[config.mk]
export PLATFORM = asap7
export DESIGN_NAME = life_loss_ctrl
export DESIGN_NICKNAME = d
export VERILOG_FILES = /design/src/rtl/life_loss_ctrl.sv
export SDC_FILE = /design/constraint.sdc
export NUM_CORES = 1
export LEC_CHECK = 0
export ABC_CLOCK_PERIOD_IN_PS = 761
export BUFFER_PORTS_ARGS = -buffer_cell BUFx4_ASAP7_75t_R
export CAP_MARGIN = 30
export CELL_PAD_IN_SITES_DETAIL_PLACEMENT = 1
export CELL_PAD_IN_SITES_GLOBAL_PLACEMENT = 1
export CORE_UTILIZATION = 50
export CORNER = TC
export DETAILED_ROUTE_END_ITERATION = 8
export PLACE_DENSITY_LB_ADDON = 0.12
export SLEW_MARGIN = 20
export SYNTH_ARGS = -nofsm -noshare
export SYNTH_HDL_FRONTEND = slang
export SYNTH_SLANG_ARGS = --single-unit
[constraint.sdc]
# times in ps, capacitances in fF
create_clock -name clk -period 761 [get_ports clk]
set_input_delay 76.1 -clock clk [delete_from_list [all_inputs] [get_ports clk]]
set_output_delay 76.1 -clock clk [all_outputs]
set_load 10 [all_outputs]
[src/rtl/life_loss_ctrl.sv]
// Game-flow controller: folds the pixel-rate bottom-border hit into at most one
// life loss per frame and sequences IDLE/PLAY/RESPAWN/GAME_OVER/WIN.
module life_loss_ctrl #(
  parameter int INIT_LIVES         = 3,
  parameter int LIVES_W            = 3,
  parameter int RESPAWN_FRAMES     = 60,
  parameter int RESULT_HOLD_FRAMES = 30
) (
  input  logic               clk,
  input  logic               resetN,
  input  logic               startOfFrame,
  input  logic               hitBottomBoarder,
  input  logic               allBricksCleared,
  input  logic               startKey,
  output logic [LIVES_W-1:0] lives,
  output logic [2:0]         gameState,
  output logic               respawnPulse,
  output logic               freezeMotion,
  output logic               resultDrawingRequestEn,
  output logic               resultWin
);

  localparam int CNT_MAX = (RESPAWN_FRAMES > RESULT_HOLD_FRAMES) ? RESPAWN_FRAMES : RESULT_HOLD_FRAMES;
  localparam int CNT_W   = $clog2(CNT_MAX + 1);

  typedef enum logic [2:0] {
    S_IDLE      = 3'd0,
    S_PLAY      = 3'd1,
    S_RESPAWN   = 3'd2,
    S_GAME_OVER = 3'd3,
    S_WIN       = 3'd4
  } state_t;

  state_t             r_state, w_next;
  logic [LIVES_W-1:0] r_lives, w_lives_next;
  logic [CNT_W-1:0]   r_cnt, w_cnt_next;
  logic               r_hit, w_hit_next;
  logic               r_key_released;
  logic               r_respawn, w_respawn_next;
  logic               r_freeze, r_result_en, r_result_win;
  logic               w_start_rise;
  logic               w_frame_hit;

  // The key history holds "key was low last cycle"; it resets to 0, so a key
  // held down through reset release has to be released before it counts.
  assign w_start_rise = startKey & r_key_released;
  assign w_frame_hit  = r_hit | hitBottomBoarder;

  always_comb begin
    w_next         = r_state;
    w_lives_next   = r_lives;
    w_cnt_next     = r_cnt;
    w_respawn_next = 1'b0;
    case (r_state)
      S_IDLE: begin
        if (w_start_rise) begin
          w_next         = S_PLAY;
          w_lives_next   = LIVES_W'(INIT_LIVES);
          w_cnt_next     = '0;
          w_respawn_next = 1'b1;
        end
      end
      S_PLAY: begin
        if (startOfFrame) begin
          if (allBricksCleared) begin
            w_next     = S_WIN;
            w_cnt_next = CNT_W'(RESULT_HOLD_FRAMES);
          end else if (w_frame_hit && (r_lives > LIVES_W'(1))) begin
            w_next         = S_RESPAWN;
            w_lives_next   = r_lives - LIVES_W'(1);
            w_cnt_next     = CNT_W'(RESPAWN_FRAMES);
            w_respawn_next = 1'b1;
          end else if (w_frame_hit) begin
            w_next       = S_GAME_OVER;
            w_lives_next = '0;
            w_cnt_next   = CNT_W'(RESULT_HOLD_FRAMES);
          end
        end
      end
      S_RESPAWN: begin
        if (startOfFrame) begin
          if (r_cnt <= CNT_W'(1)) begin
            w_next     = S_PLAY;
            w_cnt_next = '0;
          end else begin
            w_cnt_next = r_cnt - CNT_W'(1);
          end
        end
      end
      S_GAME_OVER, S_WIN: begin
        if (w_start_rise && (r_cnt == '0)) begin
          w_next       = S_IDLE;
          w_lives_next = LIVES_W'(INIT_LIVES);
        end else if (startOfFrame && (r_cnt != '0)) begin
          w_cnt_next = r_cnt - CNT_W'(1);
        end
      end
      default: begin
        w_next     = S_IDLE;
        w_cnt_next = '0;
      end
    endcase

    // Hits accumulate only within a PLAY frame; consumed at each frame start.
    w_hit_next = 1'b0;
    if ((r_state == S_PLAY) && (w_next == S_PLAY) && !startOfFrame)
      w_hit_next = w_frame_hit;
  end

  always_ff @(posedge clk or negedge resetN) begin
    if (!resetN) begin
      r_state        <= S_IDLE;
      r_lives        <= LIVES_W'(INIT_LIVES);
      r_cnt          <= '0;
      r_hit          <= 1'b0;
      r_key_released <= 1'b0;
      r_respawn      <= 1'b0;
      r_freeze       <= 1'b1;
      r_result_en    <= 1'b0;
      r_result_win   <= 1'b0;
    end else begin
      r_state        <= w_next;
      r_lives        <= w_lives_next;
      r_cnt          <= w_cnt_next;
      r_hit          <= w_hit_next;
      r_key_released <= ~startKey;
      r_respawn      <= w_respawn_next;
      r_freeze       <= (w_next != S_PLAY);
      r_result_en    <= (w_next == S_GAME_OVER) || (w_next == S_WIN);
      r_result_win   <= (w_next == S_WIN);
    end
  end

  assign gameState              = r_state;
  assign lives                  = r_lives;
  assign respawnPulse           = r_respawn;
  assign freezeMotion           = r_freeze;
  assign resultDrawingRequestEn = r_result_en;
  assign resultWin              = r_result_win;

endmodule

[asap7_excerpts/config.mk]
# Excerpt of asap7/config.mk
# The design's config.mk overrides what is set with ?=.
export DONT_USE_CELLS          = *x1p*_ASAP7* *xp*_ASAP7*
export DONT_USE_CELLS          += SDF* ICG*
export PLACE_DENSITY ?= 0.60
export MIN_ROUTING_LAYER       ?= M2
export MIN_CLK_ROUTING_LAYER   ?= M4
export MAX_ROUTING_LAYER       ?= M7
[asap7_excerpts/tech.lef]
# Excerpt of asap7/lef/asap7_tech_1x_201209.lef
LAYER M1
  TYPE ROUTING ;
  DIRECTION VERTICAL ;
  PITCH 0.036 ;
  WIDTH 0.018 ;
END M1
LAYER M2
  TYPE ROUTING ;
  DIRECTION HORIZONTAL ;
  WIDTH 0.018 ;
  PITCH 0.045 0.036 ;
END M2
LAYER M3
  TYPE ROUTING ;
  DIRECTION VERTICAL ;
  PITCH 0.036 ;
  WIDTH 0.018 ;
END M3
LAYER M4
  TYPE ROUTING ;
  DIRECTION HORIZONTAL ;
  PITCH 0.048 ;
  WIDTH 0.024 ;
END M4
LAYER M5
  TYPE ROUTING ;
  DIRECTION VERTICAL ;
  PITCH 0.048 ;
  WIDTH 0.024 ;
END M5
LAYER M6
  TYPE ROUTING ;
  DIRECTION HORIZONTAL ;
  PITCH 0.064 ;
  WIDTH 0.032 ;
END M6
LAYER M7
  TYPE ROUTING ;
  DIRECTION VERTICAL ;
  PITCH 0.064 ;
  WIDTH 0.032 ;
  TYPE ROUTING ;
  DIRECTION VERTICAL ;
END M7
# Excerpt of asap7/lef/asap7sc7p5t_28_R_1x_220121a.lef
SITE asap7sc7p5t
  CLASS CORE ;
  SIZE 0.054 BY 0.270 ;
END asap7sc7p5t
[asap7_excerpts/setRC.tcl]
# Excerpt of asap7/setRC.tcl
# Resistance in kohm and capacitance in fF, per um of wire. Final timing uses extracted values instead.
set_layer_rc -layer M2 -resistance 4.62311E-02 -capacitance 1.84542E-01
set_layer_rc -layer M3 -resistance 3.63251E-02 -capacitance 1.53955E-01
set_layer_rc -layer M4 -resistance 2.03083E-02 -capacitance 1.89434E-01
set_layer_rc -layer M5 -resistance 1.93005E-02 -capacitance 1.71593E-01
set_layer_rc -layer M6 -resistance 1.18619E-02 -capacitance 1.76146E-01
set_layer_rc -layer M7 -resistance 1.25311E-02 -capacitance 1.47030E-01
set_wire_rc -signal -resistance 3.23151E-02 -capacitance 1.73323E-01
set_wire_rc -clock -resistance 5.13971E-02 -capacitance 1.44549E-01
[asap7_excerpts/cells.lib]
/* An excerpt, not the whole library; the values are those that the flow read. It holds, for a
   selection of cell families, the type with the most instances after synthesis (run 1). Some cells
   of the worst setup path after synthesis (run 1) are included. Delay tables are given for some
   arcs of that path, cut to the rows and columns near its slews and loads. Of an arc's conditions,
   only those that set its delay on the path are kept. Further tables are examples, with their first
   few index points only. All files have the units and conditions of the first. Everything else is
   left out. */
/* asap7/lib/NLDM/asap7sc7p5t_AO_RVT_TT_nldm_211120.lib.gz */
library (asap7sc7p5t_AO_RVT_TT_nldm_211120) {
  delay_model : table_lookup;
  capacitive_load_unit (1,ff);
  leakage_power_unit : "1pW";
  time_unit : "1ps";
  voltage_unit : "1V";
  nom_temperature : 25;
  nom_voltage : 0.7;
  operating_conditions (PVT_0P7V_25C) {
    process : 1;
    temperature : 25;
    voltage : 0.7;
  }
  lu_table_template (delay_template_7x7_x1) {
    variable_1 : input_net_transition;
    variable_2 : total_output_net_capacitance;
  }
  cell (AO21x1_ASAP7_75t_R) {
    area : 0.08748;
    leakage_power () {
      value : 121.333;
    }
    pin (Y) {
      direction : output;
      function : "(A1 * A2) + (B)";
      max_capacitance : 46.08;
    }
    pin (A1) {
      direction : input;
      capacitance : 0.556025;
      rise_capacitance : 0.556025;
      fall_capacitance : 0.547479;
    }
    pin (A2) {
      direction : input;
      capacitance : 0.57002;
      rise_capacitance : 0.57002;
      fall_capacitance : 0.56961;
    }
    pin (B) {
      direction : input;
      capacitance : 0.570737;
      rise_capacitance : 0.56451;
      fall_capacitance : 0.570737;
    }
  }
  cell (AO21x2_ASAP7_75t_R) {
    area : 0.10206;
    pin (Y) {
      direction : output;
      function : "(A1 * A2) + (B)";
      max_capacitance : 92.16;
      timing () {
        related_pin : "B";
        timing_sense : positive_unate;
        timing_type : combinational;
        when : "(!A1 * A2)";
        cell_rise (delay_template_7x7_x1) {
          index_1 ("5, 10, 20");
          index_2 ("1.44, 2.88, 5.76");
          values ( \
            "15.6328, 18.9114, 24.8906", \
            "17.4474, 20.7418, 26.7015", \
            "20.6927, 23.9607, 29.9539" \
          );
        }
      }
    }
    pin (A1) {
      direction : input;
      capacitance : 0.556339;
      rise_capacitance : 0.556339;
      fall_capacitance : 0.548766;
    }
    pin (A2) {
      direction : input;
      capacitance : 0.5718;
      rise_capacitance : 0.5718;
      fall_capacitance : 0.571398;
    }
    pin (B) {
      direction : input;
      capacitance : 0.572446;
      rise_capacitance : 0.565206;
      fall_capacitance : 0.572446;
    }
  }
}
/* asap7/lib/NLDM/asap7sc7p5t_INVBUF_RVT_TT_nldm_220122.lib.gz */
library (asap7sc7p5t_INVBUF_RVT_TT_nldm_211120) {
  lu_table_template (delay_template_7x7_x1) {
    variable_1 : input_net_transition;
    variable_2 : total_output_net_capacitance;
  }
  power_lut_template (power_template_7x7_x1) {
    variable_1 : input_transition_time;
    variable_2 : total_output_net_capacitance;
  }
  cell (INVx1_ASAP7_75t_R) {
    area : 0.04374;
    leakage_power () {
      value : 51.1588;
    }
    pin (Y) {
      direction : output;
      function : "!A";
      max_capacitance : 46.08;
      timing () {
        related_pin : "A";
        timing_sense : negative_unate;
        timing_type : combinational;
        cell_fall (delay_template_7x7_x1) {
          index_1 ("20, 40, 80");
          index_2 ("5.76, 11.52, 23.04");
          values ( \
            "27.697, 46.399, 83.5346", \
            "35.049, 53.655, 90.7296", \
            "47.1425, 68.0362, 105.158" \
          );
        }
      }
      internal_power () {
        related_pin : "A";
        rise_power (power_template_7x7_x1) {
          index_1 ("5, 10");
          index_2 ("0.72, 1.44");
          values ( \
            "0.121576, 0.124757", \
            "0.116237, 0.119238" \
          );
        }
      }
    }
    pin (A) {
      direction : input;
      capacitance : 0.619928;
      rise_capacitance : 0.619928;
      fall_capacitance : 0.619647;
    }
  }
}
/* asap7/lib/NLDM/asap7sc7p5t_SEQ_RVT_TT_nldm_220123.lib */
library (asap7sc7p5t_SEQ_RVT_TT_nldm_220123) {
  power_lut_template (passive_power_template_7x1) {
    variable_1 : input_transition_time;
  }
  cell (DFFASRHQNx1_ASAP7_75t_R) {
    area : 0.37908;
    leakage_power () {
      value : 288.555;
    }
    pin (QN) {
      direction : output;
      function : "IQN";
      max_capacitance : 46.08;
    }
    pin (CLK) {
      direction : input;
      capacitance : 0.462899;
      rise_capacitance : 0.462899;
      fall_capacitance : 0.461096;
      internal_power () {
        when : "(!D * !RESETN * !SETN * !QN)";
        rise_power (passive_power_template_7x1) {
          index_1 ("5, 10, 20");
          values ( \
            "0.267014, 0.264108, 0.259228" \
          );
        }
      }
    }
    pin (D) {
      direction : input;
      capacitance : 0.561679;
      rise_capacitance : 0.561679;
      fall_capacitance : 0.558755;
    }
    pin (RESETN) {
      direction : input;
      capacitance : 0.73979;
      rise_capacitance : 0.73979;
      fall_capacitance : 0.737324;
    }
    pin (SETN) {
      direction : input;
      capacitance : 1.07945;
      rise_capacitance : 1.07724;
      fall_capacitance : 1.07945;
    }
    ff (IQN,IQNN) {
      clear : "!SETN";
      clocked_on : "CLK";
      next_state : "!D";
      preset : "!RESETN";
    }
  }
}
/* asap7/lib/NLDM/asap7sc7p5t_SIMPLE_RVT_TT_nldm_211120.lib.gz */
library (asap7sc7p5t_SIMPLE_RVT_TT_nldm_211120) {
  lu_table_template (delay_template_7x7_x1) {
    variable_1 : input_net_transition;
    variable_2 : total_output_net_capacitance;
  }
  cell (NAND2x1_ASAP7_75t_R) {
    area : 0.08748;
    leakage_power () {
      value : 91.2355;
    }
    pin (Y) {
      direction : output;
      function : "(!A) + (!B)";
      max_capacitance : 46.08;
    }
    pin (A) {
      direction : input;
      capacitance : 0.990183;
      rise_capacitance : 0.990183;
      fall_capacitance : 0.953971;
    }
    pin (B) {
      direction : input;
      capacitance : 0.990331;
      rise_capacitance : 0.988843;
      fall_capacitance : 0.990331;
    }
  }
  cell (NAND3x1_ASAP7_75t_R) {
    area : 0.16038;
    pin (Y) {
      direction : output;
      function : "(!A) + (!B) + (!C)";
      max_capacitance : 46.08;
      timing () {
        related_pin : "C";
        timing_sense : negative_unate;
        timing_type : combinational;
        cell_rise (delay_template_7x7_x1) {
          index_1 ("10, 20, 40");
          index_2 ("2.88, 5.76");
          values ( \
            "24.9986, 36.5961", \
            "28.6298, 40.2917", \
            "36.1532, 47.869" \
          );
        }
      }
    }
    pin (A) {
      direction : input;
      capacitance : 1.29358;
      rise_capacitance : 1.29249;
      fall_capacitance : 1.29358;
    }
    pin (B) {
      direction : input;
      capacitance : 1.26033;
      rise_capacitance : 1.26033;
      fall_capacitance : 1.20717;
    }
    pin (C) {
      direction : input;
      capacitance : 1.208;
      rise_capacitance : 1.208;
      fall_capacitance : 1.14982;
    }
  }
  cell (OR4x1_ASAP7_75t_R) {
    area : 0.10206;
    pin (Y) {
      direction : output;
      function : "(A) + (B) + (C) + (D)";
      max_capacitance : 46.08;
      timing () {
        related_pin : "C";
        timing_sense : positive_unate;
        timing_type : combinational;
        cell_fall (delay_template_7x7_x1) {
          index_1 ("40, 80, 160");
          index_2 ("1.44, 2.88");
          values ( \
            "46.9748, 53.553", \
            "53.1594, 59.9944", \
            "62.252, 69.3914" \
          );
        }
      }
    }
    pin (A) {
      direction : input;
      capacitance : 0.596175;
      rise_capacitance : 0.596175;
      fall_capacitance : 0.592498;
    }
    pin (B) {
      direction : input;
      capacitance : 0.551855;
      rise_capacitance : 0.541074;
      fall_capacitance : 0.551855;
    }
    pin (C) {
      direction : input;
      capacitance : 0.547777;
      rise_capacitance : 0.537029;
      fall_capacitance : 0.547777;
    }
    pin (D) {
      direction : input;
      capacitance : 0.567232;
      rise_capacitance : 0.554792;
      fall_capacitance : 0.567232;
    }
  }
}
After elaboration in Yosys (flattened, before gate mapping)
Cells that the tools add are included.
{ "word_totals": {"output_inout_bits": 10, "register_bits": 18, "in_bits": 6, "word_cells": 79} }
{ "op_classes": {"eq_ne": 17, "order_cmp": 2, "reduce_logical": 14, "addsub": 2, "n_bitwise": 3, "n_mux": 32} }
{ "op_table": {"columns": ["operator", "n"], "rows": [
  ["$mux W6", 9],
  ["$mux W3", 14],
  ["$pmux W6 S4", 1],
  ["$ne A2 B2 Y1 const B", 7],
  ["$pmux W3 S4", 1],
  ["$reduce_and A6 Y1", 2],
  ["$eq A3 B2 Y1 const B", 3],
  ["$pmux W3 S3", 1],
  ["$eq A3 B1 Y1 const B", 2],
  ["$eq A3 B3 Y1 const B", 2],
  ["$le A6 B1 Y1 const B", 1],
  ["$logic_not A6 Y1", 1],
  ["$reduce_bool A6 Y1", 1],
  ["$sub A6 B1 Y6 const B", 1],
  ["$logic_and A1 B1 Y1", 5],
  ["$mux W1", 5],
  ["$ne A4 B4 Y1 const B", 1],
  ["$gt A3 B1 Y1 const B", 1],
  ["$logic_not A3 Y1", 1],
  ["$ne A3 B1 Y1 const B", 1],
  ["$ne A3 B3 Y1 const B", 1],
  ["$reduce_bool A3 Y1", 1],
  ["$sub A3 B1 Y3 const B", 1],
  ["$pmux W1 S2", 1],
  ["other kinds (6)", 6]
]} }

Depth between registers and ports, before layout
Gate-level depths: netlist (run 1).
{ "logic_depth": {"ltp_word": 10, "ltp_mapped": 7, "mapped_depth_nobuf": 6} }

Least setup slack after synthesis (run 1)
OpenSTA, ideal clock, no wires.
{ "synth_path": {"path_kind": "flip-flop to flip-flop", "start": "register r_state[0], in the netlist gameState[0]", "end": "register r_cnt[0]", "path_stages_with_launch": 6, "setup_time_ps": 18.8, "synth_period_minus_slack_ps": 301.6, "required_time_ps": 742.2, "path_buffers": 0, "arrival_ps": 282.8, "slack_ps": 459.4, "cell_sequence": "DFFASRHQNx1 -> INVx1 -> OR4x1 -> NAND3x1 -> AND5x1 -> AO21x2"} }
{ "synth_via": {"elab_chain_len": 4, "elab_cells_between_ends": 14, "cone_classes": "eq/ne (10); mux (1); reduce/logical (3)"} }
{ "synth_lines": {"columns": ["item", "line_no", "rtl"], "rows": [
  ["start, declared", "34", "state_t r_state, w_next;"],
  ["start signal, assigned", "122", "r_state <= w_next;"],
  ["$eq A3 B2 Y1 or $eq A3 B3 Y1 (tied branches)", "54", "case (r_state)"],
  ["$reduce_or A2 Y1", "54", null],
  ["$ne A2 B2 Y1 (no line)", null, null],
  ["$reduce_and A6 Y1 (no line)", null, null],
  ["end signal, assigned", "124", "r_cnt <= w_cnt_next;"],
  ["end, declared", "36", "logic [CNT_W-1:0] r_cnt, w_cnt_next;"]
]} }
Several ways; a longest one is shown, not always the timed one.
A chain may end at the register's enable or synchronous reset.

Cells and area after synthesis (run 1), for the excerpt's cell types
{ "synth_cells_by_type": {"columns": ["cell_type", "n", "total_area_um2"], "rows": [
  ["INVx1", 19, 0.831],
  ["DFFASRHQNx1", 17, 6.444],
  ["AO21x1", 8, 0.700],
  ["NAND2x1", 8, 0.700],
  ["AO21x2", 2, 0.204],
  ["OR4x1", 2, 0.204],
  ["NAND3x1", 1, 0.160],
  ["types not in the excerpt (28)", 69, 8.369],
  ["all cells", 126, 17.613]
]} }

Worst setup path after synthesis (run 1), arc by arc
OpenSTA, ideal clock, no wires.
{ "synth_path_start": {"path_kind": "flip-flop to flip-flop", "launch_clk_at_ps": 0.0} }
{ "synth_path_arcs": {"columns": ["cell_type", "pins", "edges", "input_slew_ps", "load_fF", "arc_delay_ps"], "rows": [
  ["DFFASRHQNx1", "CLK -> QN", "rise -> rise", 0.0, 4.72, 72.3],
  ["INVx1", "A -> Y", "rise -> fall", 54.6, 10.94, 56.9],
  ["OR4x1", "C -> Y", "fall -> fall", 79.6, 2.63, 58.7],
  ["NAND3x1", "C -> Y", "fall -> rise", 28.3, 3.15, 32.8],
  ["AND5x1", "E -> Y", "rise -> rise", 42.5, 0.57, 44.8],
  ["AO21x2", "B -> Y", "rise -> rise", 15.7, 0.56, 17.3]
]} }
{ "synth_capture": {"arrival_ps": 282.8, "required_time_ps": 742.2, "slack_ps": 459.4} }

==> results.sh, run 1 <==
export IMPL_synth_top_area_share_pct=36.59
export IMPL_clock_sinks=17
export IMPL_m2_length_um=134
export IMPL_pin_count=16
export IMPL_place_ws_ps=468.7
export IMPL_grt_pass1_wl_um=554
export IMPL_num_antenna_cells=0
export IMPL_critPathSlowestCell="DFFASRHQNx1"
export IMPL_netlist_top_cells_count="19 x INVx1, 17 x DFFASRHQNx1, 8 x AO21x1, 8 x NAND2x1, 6 x OA21x2"
export IMPL_required_ps=791
export IMPL_crit_family="flip-flops"
export IMPL_syn_cell_area_um2=17.61
export IMPL_clkTransAtPathRegs_ps=30
export IMPL_setup_tns_ps=0
export IMPL_ir_worst_vdd_mv=5.278
export IMPL_max_stage_delay_ps=87
export IMPL_seq_power_share_pct=26.2
export IMPL_critical_path_cell_chain="INVx2 -> OR3x2 -> AO21x1 -> NAND3x2 -> OA21x2"
export IMPL_placed_area_um2=20.37
export IMPL_final_hold_viol_count=0
export IMPL_period_needed_ps=301.9
export IMPL_yosysWarningCount=1
export IMPL_highest_layer="M5"
export IMPL_synth_cell_types=35
export IMPL_synth_largest_area_cell="DFFASRHQNx1"
export IMPL_max_cap_violations=0
export IMPL_start_kind="register"
export IMPL_cp_arrival_ps=332
export IMPL_rsz0062_at_grt="false"
export IMPL_initial_core_util_pct=52.77
export IMPL_cts_root_buf="BUFx2"
export IMPL_critPathKind="reg -> reg"
export IMPL_p_comb_share_pct=66.5
export IMPL_synthTopCellsByArea="DFFASRHQNx1 37%, AO31x2 6.6%, INVx1 4.7%"
export IMPL_synth_most_common_cell="INVx1"
export IMPL_skew_ps=3.464
export IMPL_ys_seq_area_share_pct=36.59
export IMPL_grt_pass1_vias=1185
export IMPL_synthFlopType="DFFASRHQNx1"
export IMPL_die_area_um2=62.96
export IMPL_antenna_left=0
export IMPL_portBuffers=15
export IMPL_min_path_type="in -> async"
export IMPL_maxSlewHeadroom_pct=75.09
export IMPL_power_density_nw_per_um2=9126
export IMPL_max_freq_ghz=3.313
export IMPL_grt_usage_pct=7.239
export IMPL_drtPass1Iterations=2
export IMPL_r2r_start="resultWin"
export IMPL_clock_power_share_pct=7.3
export IMPL_areaGrowthSynthToFinish_pct=17.30
export IMPL_cts_resized_gates=0
export IMPL_gp_congestion=0.4936
export IMPL_crit_fanout=7
export IMPL_drive_above_1_share_pct=33.99
export IMPL_drt_initial_drc_count=12
export IMPL_finalSetupViolCount=0
export IMPL_async_reset_ff_share_pct=100.0
export IMPL_core_um2=33.37
export IMPL_drcViolationCount=0
export IMPL_cts_made_buffers=3
export IMPL_grt_max_degree=18
export IMPL_clk_latency_ps=45
export IMPL_dr_wl_m3_um=169
export IMPL_num_vias=1260
export IMPL_fin_nets=160
export IMPL_cts_hold_fix_buffers=0
export IMPL_cts_tree="done"
export IMPL_synth_avg_cell_area_um2=0.1398
export IMPL_p_sw_share_pct=49.11
export IMPL_ys_seq_elements=17
export IMPL_fp_row_count=21
export IMPL_intPower_uw=95.93
export IMPL_vias_per_cell=6.462
export IMPL_tightest_slew_ps=79.72
export IMPL_die_h_um=7.935
export IMPL_layout_setup_ws_ps=459.1
export IMPL_report_final_slew_viol_count=0
export IMPL_die_w_um=7.935
export IMPL_wl_m4_um=22
export IMPL_finalCritPeriodShare_pct=39.67
export IMPL_cts_setup_buffers=0
export IMPL_crit_start="resultWin"
export IMPL_final_cell_area_um2=20.66
export IMPL_critPathBufInv=1
export IMPL_outcome="finished, final reports clean"
export IMPL_crit_path_end_kind="register"
export IMPL_dpl_hpwl_um=271.6
export IMPL_grt_overflow=0
export IMPL_htree_levels=1
export IMPL_wl_per_cell_um=1.738
export IMPL_fill_cells=248
export IMPL_syn_inst=126
export IMPL_clk_path_buf_depth=2
export IMPL_wirelength_um=339
export IMPL_switching_power_uw=92.60
export IMPL_power_leakage_nw=13.95
[path summary, 6_finish.rpt]
path | to | slack [ps] | cells past startpoint
max | r_cnt[4] | 459 | 5
min | gameState[1] | 30 | 1
max reg2reg | r_cnt[4] | 459 | 5
min reg2reg | r_cnt[5] | 61 | 1
max in group asynchronous | lives[0] | 696 | 1
min in group clk | r_key_released | 44 | 2
[logic make-up after synthesis]
kind of cell	after synthesis	share of synthesized area (%)
flops	17	36.59
compound gates	41	30.63
simple gates	36	20.78
other cells	1	0.2483
xor+xnor	3	2.732
buf+inv	28	9.023
[registers in the layout (all words and copies together) (netlist names)]
register,flops
freezeMotion,1
gameState,2
lives,3
r_cnt,6
r_hit,1
r_key_released,1
respawnPulse,1
resultDrawingRequestEn,1
resultWin,1
[stage by stage]
stage | util, % | total power, mW | hold slack [ps] | instances
after floorplan | - | 0.1618 | 49.43 | 142
after global placement | 61.03 | 0.1742 | 61.70 | 191
after detailed placement | 61.03 | 0.1753 | 62.50 | 191
after CTS | 61.90 | 0.1891 | 30.03 | 195
after global routing | 61.90 | 0.1954 | 27.59 | 195
final | 61.90 | 0.1885 | 30.28 | 195
[layer usage]
layer  track usage [%]  vias to the layer above
M5               3.000                        0
M4               1.515                       15
M1                   -                      478
M7                   0                        -
M6                   0                        0
M3               14.27                       47
M2               16.68                      720
[worst register-to-register path: cells and delay by family, from the launching register on]
kind                   cells  stage delay [ps]
buffers and inverters      1               28
AOI/OAI and AO/OA          2               85
DFF                        1               87
and+or+nand+nor            2               88
[layout make-up]
class                      count  area [um^2]  share of cell area [%]
tie                           17       0.7436                   3.599
inverter                      20       0.8894                   4.305
sequential                    17        6.444                   31.19
multi-input combinational     80        9.535                   46.15
timing repair buffer          15        1.531                   7.410
clock buffer                   4       0.2916                   1.411
tap                           42        1.225                   5.928
[power by group through the flow]
stage / Sequential, mW / Clock, mW / Combinational [mW]
2_1_floorplan: 0.0472 / 0 / 0.115
3_3_place_gp: 0.0497 / 0 / 0.124
4_1_cts: 0.0492 / 0.0140 / 0.126
3_5_place_dp: 0.0500 / 0 / 0.125
6_report: 0.0494 / 0.0138 / 0.125
5_1_grt: 0.0500 / 0.0149 / 0.130
[cell usage in the layout, fill, tap and decap left out, drive strengths merged]
cell type and n:
AND4 4, NOR2 5, TIEHI 17, AND2 4, OAI22 5, AND5 2, BUF 19, AOI22 2
OR3 3, AO33 1, DFFASRHQN 17, AO31 5, OA33 1, OA21 6, XNOR2 3, OA211 4
AO21 10, OR4 2, OAI21 2, AOI21 2, INV 20, NAND3 2, AND3 4, AOI211 2
OR2 2, NAND2 8, AO32 1
(Power assumes the default switching activity.)
==> inputs of run 2 (changes only) <==
--- a/config.mk
+++ b/config.mk
@@ -5,12 +5,12 @@
 export SDC_FILE = /design/constraint.sdc
 export NUM_CORES = 1
 export LEC_CHECK = 0
-export ABC_CLOCK_PERIOD_IN_PS = 761
+export ABC_CLOCK_PERIOD_IN_PS = 240
 export BUFFER_PORTS_ARGS = -buffer_cell BUFx4_ASAP7_75t_R
 export CAP_MARGIN = 30
 export CELL_PAD_IN_SITES_DETAIL_PLACEMENT = 1
 export CELL_PAD_IN_SITES_GLOBAL_PLACEMENT = 1
-export CORE_UTILIZATION = 50
+export CORE_UTILIZATION = 42
 export CORNER = TC
 export DETAILED_ROUTE_END_ITERATION = 8
 export PLACE_DENSITY_LB_ADDON = 0.12
==> constraint.sdc (replaced) <==
# times in ps, capacitances in fF
create_clock -name clk -period 240 [get_ports clk]
set_input_delay 24 -clock clk [delete_from_list [all_inputs] [get_ports clk]]
set_output_delay 24 -clock clk [all_outputs]
set_load 10 [all_outputs]
==> run 2 against run 1 <==
The flow now finishes with violations (negative hold slack, negative setup slack). Utilization increased by 4.5 points. Die area increased by 14%. Register-to-register slack lost 480 ps. Critical path depth stayed put. Sequential power rose to 2.8 times the previous value. Sequential share of layout area fell by 6.9 points. Worst hold slack lost 30 ps. Flip-flop and latch count did not move. First-iteration DRC count rose by 8.3%. Setup slack got worse by 480 ps. Non-clock buffer count up 54. Critical endpoint is now r_cnt[0]. Largest cell class unchanged. Largest power group unchanged.
==> results.sh, run 2 (same netlist as run 1, synthesis figures left out) <==
export IMPL_failed_checks="negative hold slack, negative setup slack"
export IMPL_period_needed_ps=262.9
export IMPL_multiInputGateArea_um2=9.973
export IMPL_seq_area_um2=6.444
export IMPL_cp_arrival_ps=293
export IMPL_vias_per_cell=6.083
export IMPL_wirelength_um=495
export IMPL_top_register="r_cnt"
export IMPL_grt_overflow=0
export IMPL_stdcell_count=253
export IMPL_num_antenna_cells=0
export IMPL_ir_worst_vdd_mv=9.383
export IMPL_core_um2=39.91
export IMPL_grtUsagem4_pct=1.787
export IMPL_drive_above_1_share_pct=54.59
export IMPL_crit_fanout=5
export IMPL_fp_row_count=23
export IMPL_clock_sinks=17
export IMPL_die_h_um=8.475
export IMPL_groute_layer_m3_usage_pct=22.14
export IMPL_r2r_cells=5
export IMPL_maxSlewHeadroom_pct=78.66
export IMPL_dpl_hpwl_um=350.6
export IMPL_pin_count=16
export IMPL_initial_core_util_pct=44.14
export IMPL_largest_reg_flops=6
export IMPL_r2r_slack_ps=-23
export IMPL_final_core_utilization_pct=66.39
export IMPL_finalSetupViolCount=13
export IMPL_dp_cells=234
export IMPL_drcViolationCount=0
export IMPL_grt_pass1_wl_um=772
export IMPL_outcome="complete, but fails checks"
export IMPL_drt_initial_drc_count=13
export IMPL_critPathKind="reg -> reg"
export IMPL_power_density_nw_per_um2=30350
export IMPL_start_kind="register"
export IMPL_use_m2_pct=17.06
export IMPL_num_vias=1539
export IMPL_clkTransAtPathRegs_ps=34
export IMPL_top_usage_layer="M3"
export IMPL_gp_congestion=0.4943
export IMPL_rsz0062_at_grt="true"
export IMPL_place_ws_ps=-27.64
export IMPL_final_cell_mix="40 x BUFx3, 18 x INVx1, 17 x DFFASRHQNx1, 17 x TIEHIx1, 15 x BUFx4"
export IMPL_final_hold_viol_count=1
export IMPL_htree_levels=1
export IMPL_layout_setup_ws_ps=-22.86
export IMPL_crit_path_end_kind="register"
export IMPL_max_freq_ghz=3.804
export IMPL_wl_per_cell_um=1.957
export IMPL_areaGrowthSynthToFinish_pct=50.41
export IMPL_fill_cells=321
export IMPL_drtPass1Iterations=2
export IMPL_grt_usage_pct=8.927
export IMPL_crit_end="r_cnt[0]"
export IMPL_clk_path_buf_depth=2
export IMPL_antenna_left=0
export IMPL_die_w_um=8.475
export IMPL_tightest_slew_ps=68.30
export IMPL_min_path_type="in -> async"
export IMPL_required_ps=270
export IMPL_grt_pass1_vias=1550
export IMPL_crit_start="gameState[0]"
export IMPL_die_area_um2=71.83
export IMPL_fin_nets=214
export IMPL_grt_max_degree=15
export IMPL_r2r_start="gameState[0]"
export IMPL_clk_latency_ps=46
export IMPL_timing_rr_end="r_cnt[0]"
export IMPL_cts_root_buf="BUFx2"
export IMPL_final_common_cell="BUFx3"
export IMPL_max_cap_violations=0
export IMPL_cts_tree="done"
export IMPL_cts_made_buffers=3
export IMPL_report_final_slew_viol_count=0
export IMPL_portBuffers=15
export IMPL_finalCritPeriodShare_pct=109.5
export IMPL_power_leakage_nw=23.46
export IMPL_holdWs_ps=-0.1514
export IMPL_skew_ps=4.655
-- run 2: cell count changes in the layout (fill, tap and decap cells not counted), moves of 2 or more --
cell / delta
NAND2x1: -2
BUFx3: +40
NAND2x2: +2
BUFx6f: +10
BUFx2: +4
-- run 2: power by group --
| part | total [mW] | internal [mW] | switching [mW] |
|---|---|---|---|
| sequential | 0.138 | 0.115 | 0.0230 |
| combinational | 0.621 | 0.320 | 0.301 |
| clock | 0.0452 | 0.0170 | 0.0282 |
-- run 2: worst min-delay path by stage --
stage / depth (start not counted) / to / startpoint
5_1_grt: 3 / freezeMotion / resetN
2_1_floorplan: 0 / freezeMotion / resetN
3_3_place_gp: 1 / resultDrawingRequestEn / resetN
4_1_cts: 3 / freezeMotion / resetN
3_5_place_dp: 1 / gameState[0] / resetN
6_report: 3 / freezeMotion / resetN
-- run 2: metrics by stage --
step                      hold slack, ps  cell area (um^2)  total power [mW]  setup TNS [ps]
after floorplan                   -2.668             18.40            0.5139          -425.4
after global placement             33.25             24.22            0.6888          -200.9
after detailed placement           33.66             24.22            0.6978          -237.4
after CTS                         0.6590             25.94            0.7811          -187.8
after global routing             -0.8116             26.49            0.8276          -284.4
final                            -0.1514             26.49            0.8039          -227.7
-- run 2: routing by layer --
metal / part of all wire (%) / wire length, um
M7: 0 / 0
M6: 0 / 0
M5: 2.4 / 12
M4: 6.1 / 30
M3: 58 / 287
M2: 33 / 165
-- run 2: worst max-delay path, cell delays in order (launching register included) --
cell and delay, ps:
DFFASRHQNx1 85, OR3x2 51, BUFx3 26, NAND3x2 19
AND5x1 44, AO21x2 19
-- run 2: final cells by class --
| class | count | share of cell area (%) |
|---|---|---|
| tie cells | 17 | 2.807 |
| multi-input cells | 80 | 37.64 |
| well taps | 46 | 5.063 |
| clock buffers | 4 | 1.101 |
| flip-flops and latches | 17 | 24.33 |
| repair buffers | 69 | 25.59 |
| inverters | 20 | 3.467 |
-- run 2: repair_timing --
item                                    4_1_cts  5_1_grt
gates resized for setup                       3        8
pin swaps                                    19       10
hold buffers                                  4        0
endpoints found under the setup margin       11       15
setup buffers                                10        2
endpoints found under the hold margin        18        0
==> inputs of run 3 (changes only) <==
==> constraint.sdc (replaced) <==
# times in ps, capacitances in fF
create_clock -name clk -period 240 [get_ports clk]
set_input_delay 12 -clock clk [delete_from_list [all_inputs] [get_ports clk]]
set_output_delay 12 -clock clk [all_outputs]
set_load 10 [all_outputs]
==> run 3 against run 2 <==
The run ends with negative setup slack unresolved. Sequential share of layout area shrank 0.080 points. Design area grew 0.33%. Clock-buffer cell count is the same. Clock skew is essentially flat. Via count grew 2.5%. Flip-flop and latch count is the same. First-iteration DRC count shrank 69%. Register-to-register slack lost 4 ps. Non-clock buffer count grew 2.
==> results.sh, run 3 (same netlist as run 1, synthesis figures left out) <==
export IMPL_crit_start="r_cnt[5]"
export IMPL_dp_cells=234
export IMPL_stdcell_count=255
export IMPL_period_needed_ps=267.0
export IMPL_areaGrowthSynthToFinish_pct=50.91
export IMPL_failed_checks="negative setup slack"
export IMPL_num_vias=1578
export IMPL_wirelength_um=512
export IMPL_power_uw=808.4
export IMPL_gp_congestion=0.4943
export IMPL_grt_pass1_vias=1567
export IMPL_drcViolationCount=0
export IMPL_top_register="r_cnt"
export IMPL_clock_sinks=17
export IMPL_die_h_um=8.475
export IMPL_pin_count=16
export IMPL_antenna_left=0
export IMPL_grt_max_degree=18
export IMPL_die_w_um=8.475
export IMPL_crit_family="simple AND/OR/NAND/NOR gates"
export IMPL_grt_pass1_wl_um=801
export IMPL_core_um2=39.91
export IMPL_crit_fanout=4
export IMPL_cts_root_buf="BUFx2"
export IMPL_portBuffers=15
export IMPL_max_cap_violations=0
export IMPL_finalSetupViolCount=14
export IMPL_tightest_slew_ps=82.78
export IMPL_critPathKind="reg -> reg"
export IMPL_layout_setup_ws_ps=-27.00
export IMPL_clkTransAtPathRegs_ps=33
export IMPL_final_common_cell="BUFx3"
export IMPL_outcome="complete, but fails checks"
export IMPL_critPathSlowestCell="DFFASRHQNx1"
export IMPL_final_cell_area_um2=26.58
export IMPL_power_leakage_nw=23.53
export IMPL_drt_initial_drc_count=4
export IMPL_drtPass1Iterations=3
export IMPL_clk_path_buf_depth=2
export IMPL_report_final_slew_viol_count=0
export IMPL_fill_cells=321
export IMPL_critical_path_cell_chain="AND5x1 -> OR4x1 -> NAND3x2 -> BUFx6f -> AO21x1 -> OA21x2"
export IMPL_rsz0062_at_grt="true"
export IMPL_vias_per_cell=6.188
export IMPL_grt_usage_pct=9.387
export IMPL_skew_ps=4.627
export IMPL_cts_tree="done"
export IMPL_fin_nets=216
export IMPL_grt_overflow=0
export IMPL_die_area_um2=71.83
export IMPL_htree_levels=1
export IMPL_wl_per_cell_um=2.008
export IMPL_clk_latency_ps=46
export IMPL_drive_above_1_share_pct=54.07
export IMPL_largest_reg_flops=6
export IMPL_dpl_hpwl_um=350.6
export IMPL_final_hold_viol_count=0
export IMPL_start_kind="register"
export IMPL_min_path_type="in -> async"
export IMPL_r2r_start="r_cnt[5]"
export IMPL_max_freq_ghz=3.745
export IMPL_placed_area_um2=24.22
export IMPL_ir_worst_vdd_mv=8.486
export IMPL_cts_made_buffers=3
export IMPL_finalCritPeriodShare_pct=111.3
export IMPL_final_cell_mix="39 x BUFx3, 18 x INVx1, 17 x DFFASRHQNx1, 17 x TIEHIx1, 15 x BUFx4"
export IMPL_critPathBufInv=1
export IMPL_max_stage_delay_ps=71
export IMPL_required_ps=270
export IMPL_r2r_cells=6
export IMPL_power_density_nw_per_um2=30410
export IMPL_maxSlewHeadroom_pct=74.13
export IMPL_final_core_utilization_pct=66.61
export IMPL_initial_core_util_pct=44.14
export IMPL_cp_num_cells=6
export IMPL_crit_path_end_kind="register"
export IMPL_num_antenna_cells=0
export IMPL_fp_row_count=23
export IMPL_cp_arrival_ps=297
==> run 3: final cells by class <==
class	count	area, um^2	share of cell area, %
inverters	20	0.9185	3.456
clock buffers	4	0.2916	1.097
repair buffers	71	6.984	26.28
tie cells	17	0.7436	2.798
multi-input cells	80	9.856	37.08
well taps	46	1.341	5.047
flip-flops and latches	17	6.444	24.25
==> run 3: final timing paths <==
check,slack (ps),end
worst min-delay path,6,gameState[0]
min in group clk,13,r_key_released
worst max-delay path,-27,r_cnt[4]
worst min register to register,74,respawnPulse
worst max register to register,-27,r_cnt[4]
max in group asynchronous,185,lives[1]
==> run 3: layer usage <==
layer	up-vias	GRT usage, %	wire length [um]
M7	-	0	0
M6	0	0	0
M5	0	1.500	11
M4	14	2.144	38
M3	92	22.70	289
M2	883	18.55	173
M1	589	-	-
==> run 3: through the flow <==
step                      setup TNS [ps]  worst slack [ps]  hold slack, ps
after floorplan                   -425.4            -41.47          -14.67
after global placement            -200.9            -23.50           21.25
after detailed placement          -237.4            -27.64           21.66
after CTS                         -187.8            -20.79           8.179
after global routing              -332.7            -32.80           6.702
final                             -255.4            -27.00           6.310
==> run 3: worst min-delay path: cells and delay by family <==
kind,cells,cell delay [ps]
buffers and inverters,3,79
==> run 3: timing repair <==
item,CTS,global route
gates resized for setup,3,7
setup endpoints to repair,11,15
hold buffers,6,0
setup buffers,10,1
endpoints found under the hold margin,20,0
pin swaps,19,16
gates cloned,0,0
==> run 3: power breakdown <==
| part | switching [mW] | total [mW] | leakage [nW] | internal (mW) |
|---|---|---|---|---|
| Combinational | 0.302 | 0.626 | 20.4 | 0.324 |
| Clock | 0.0277 | 0.0447 | 0.273 | 0.0170 |
| Sequential | 0.0229 | 0.138 | 2.82 | 0.115 |
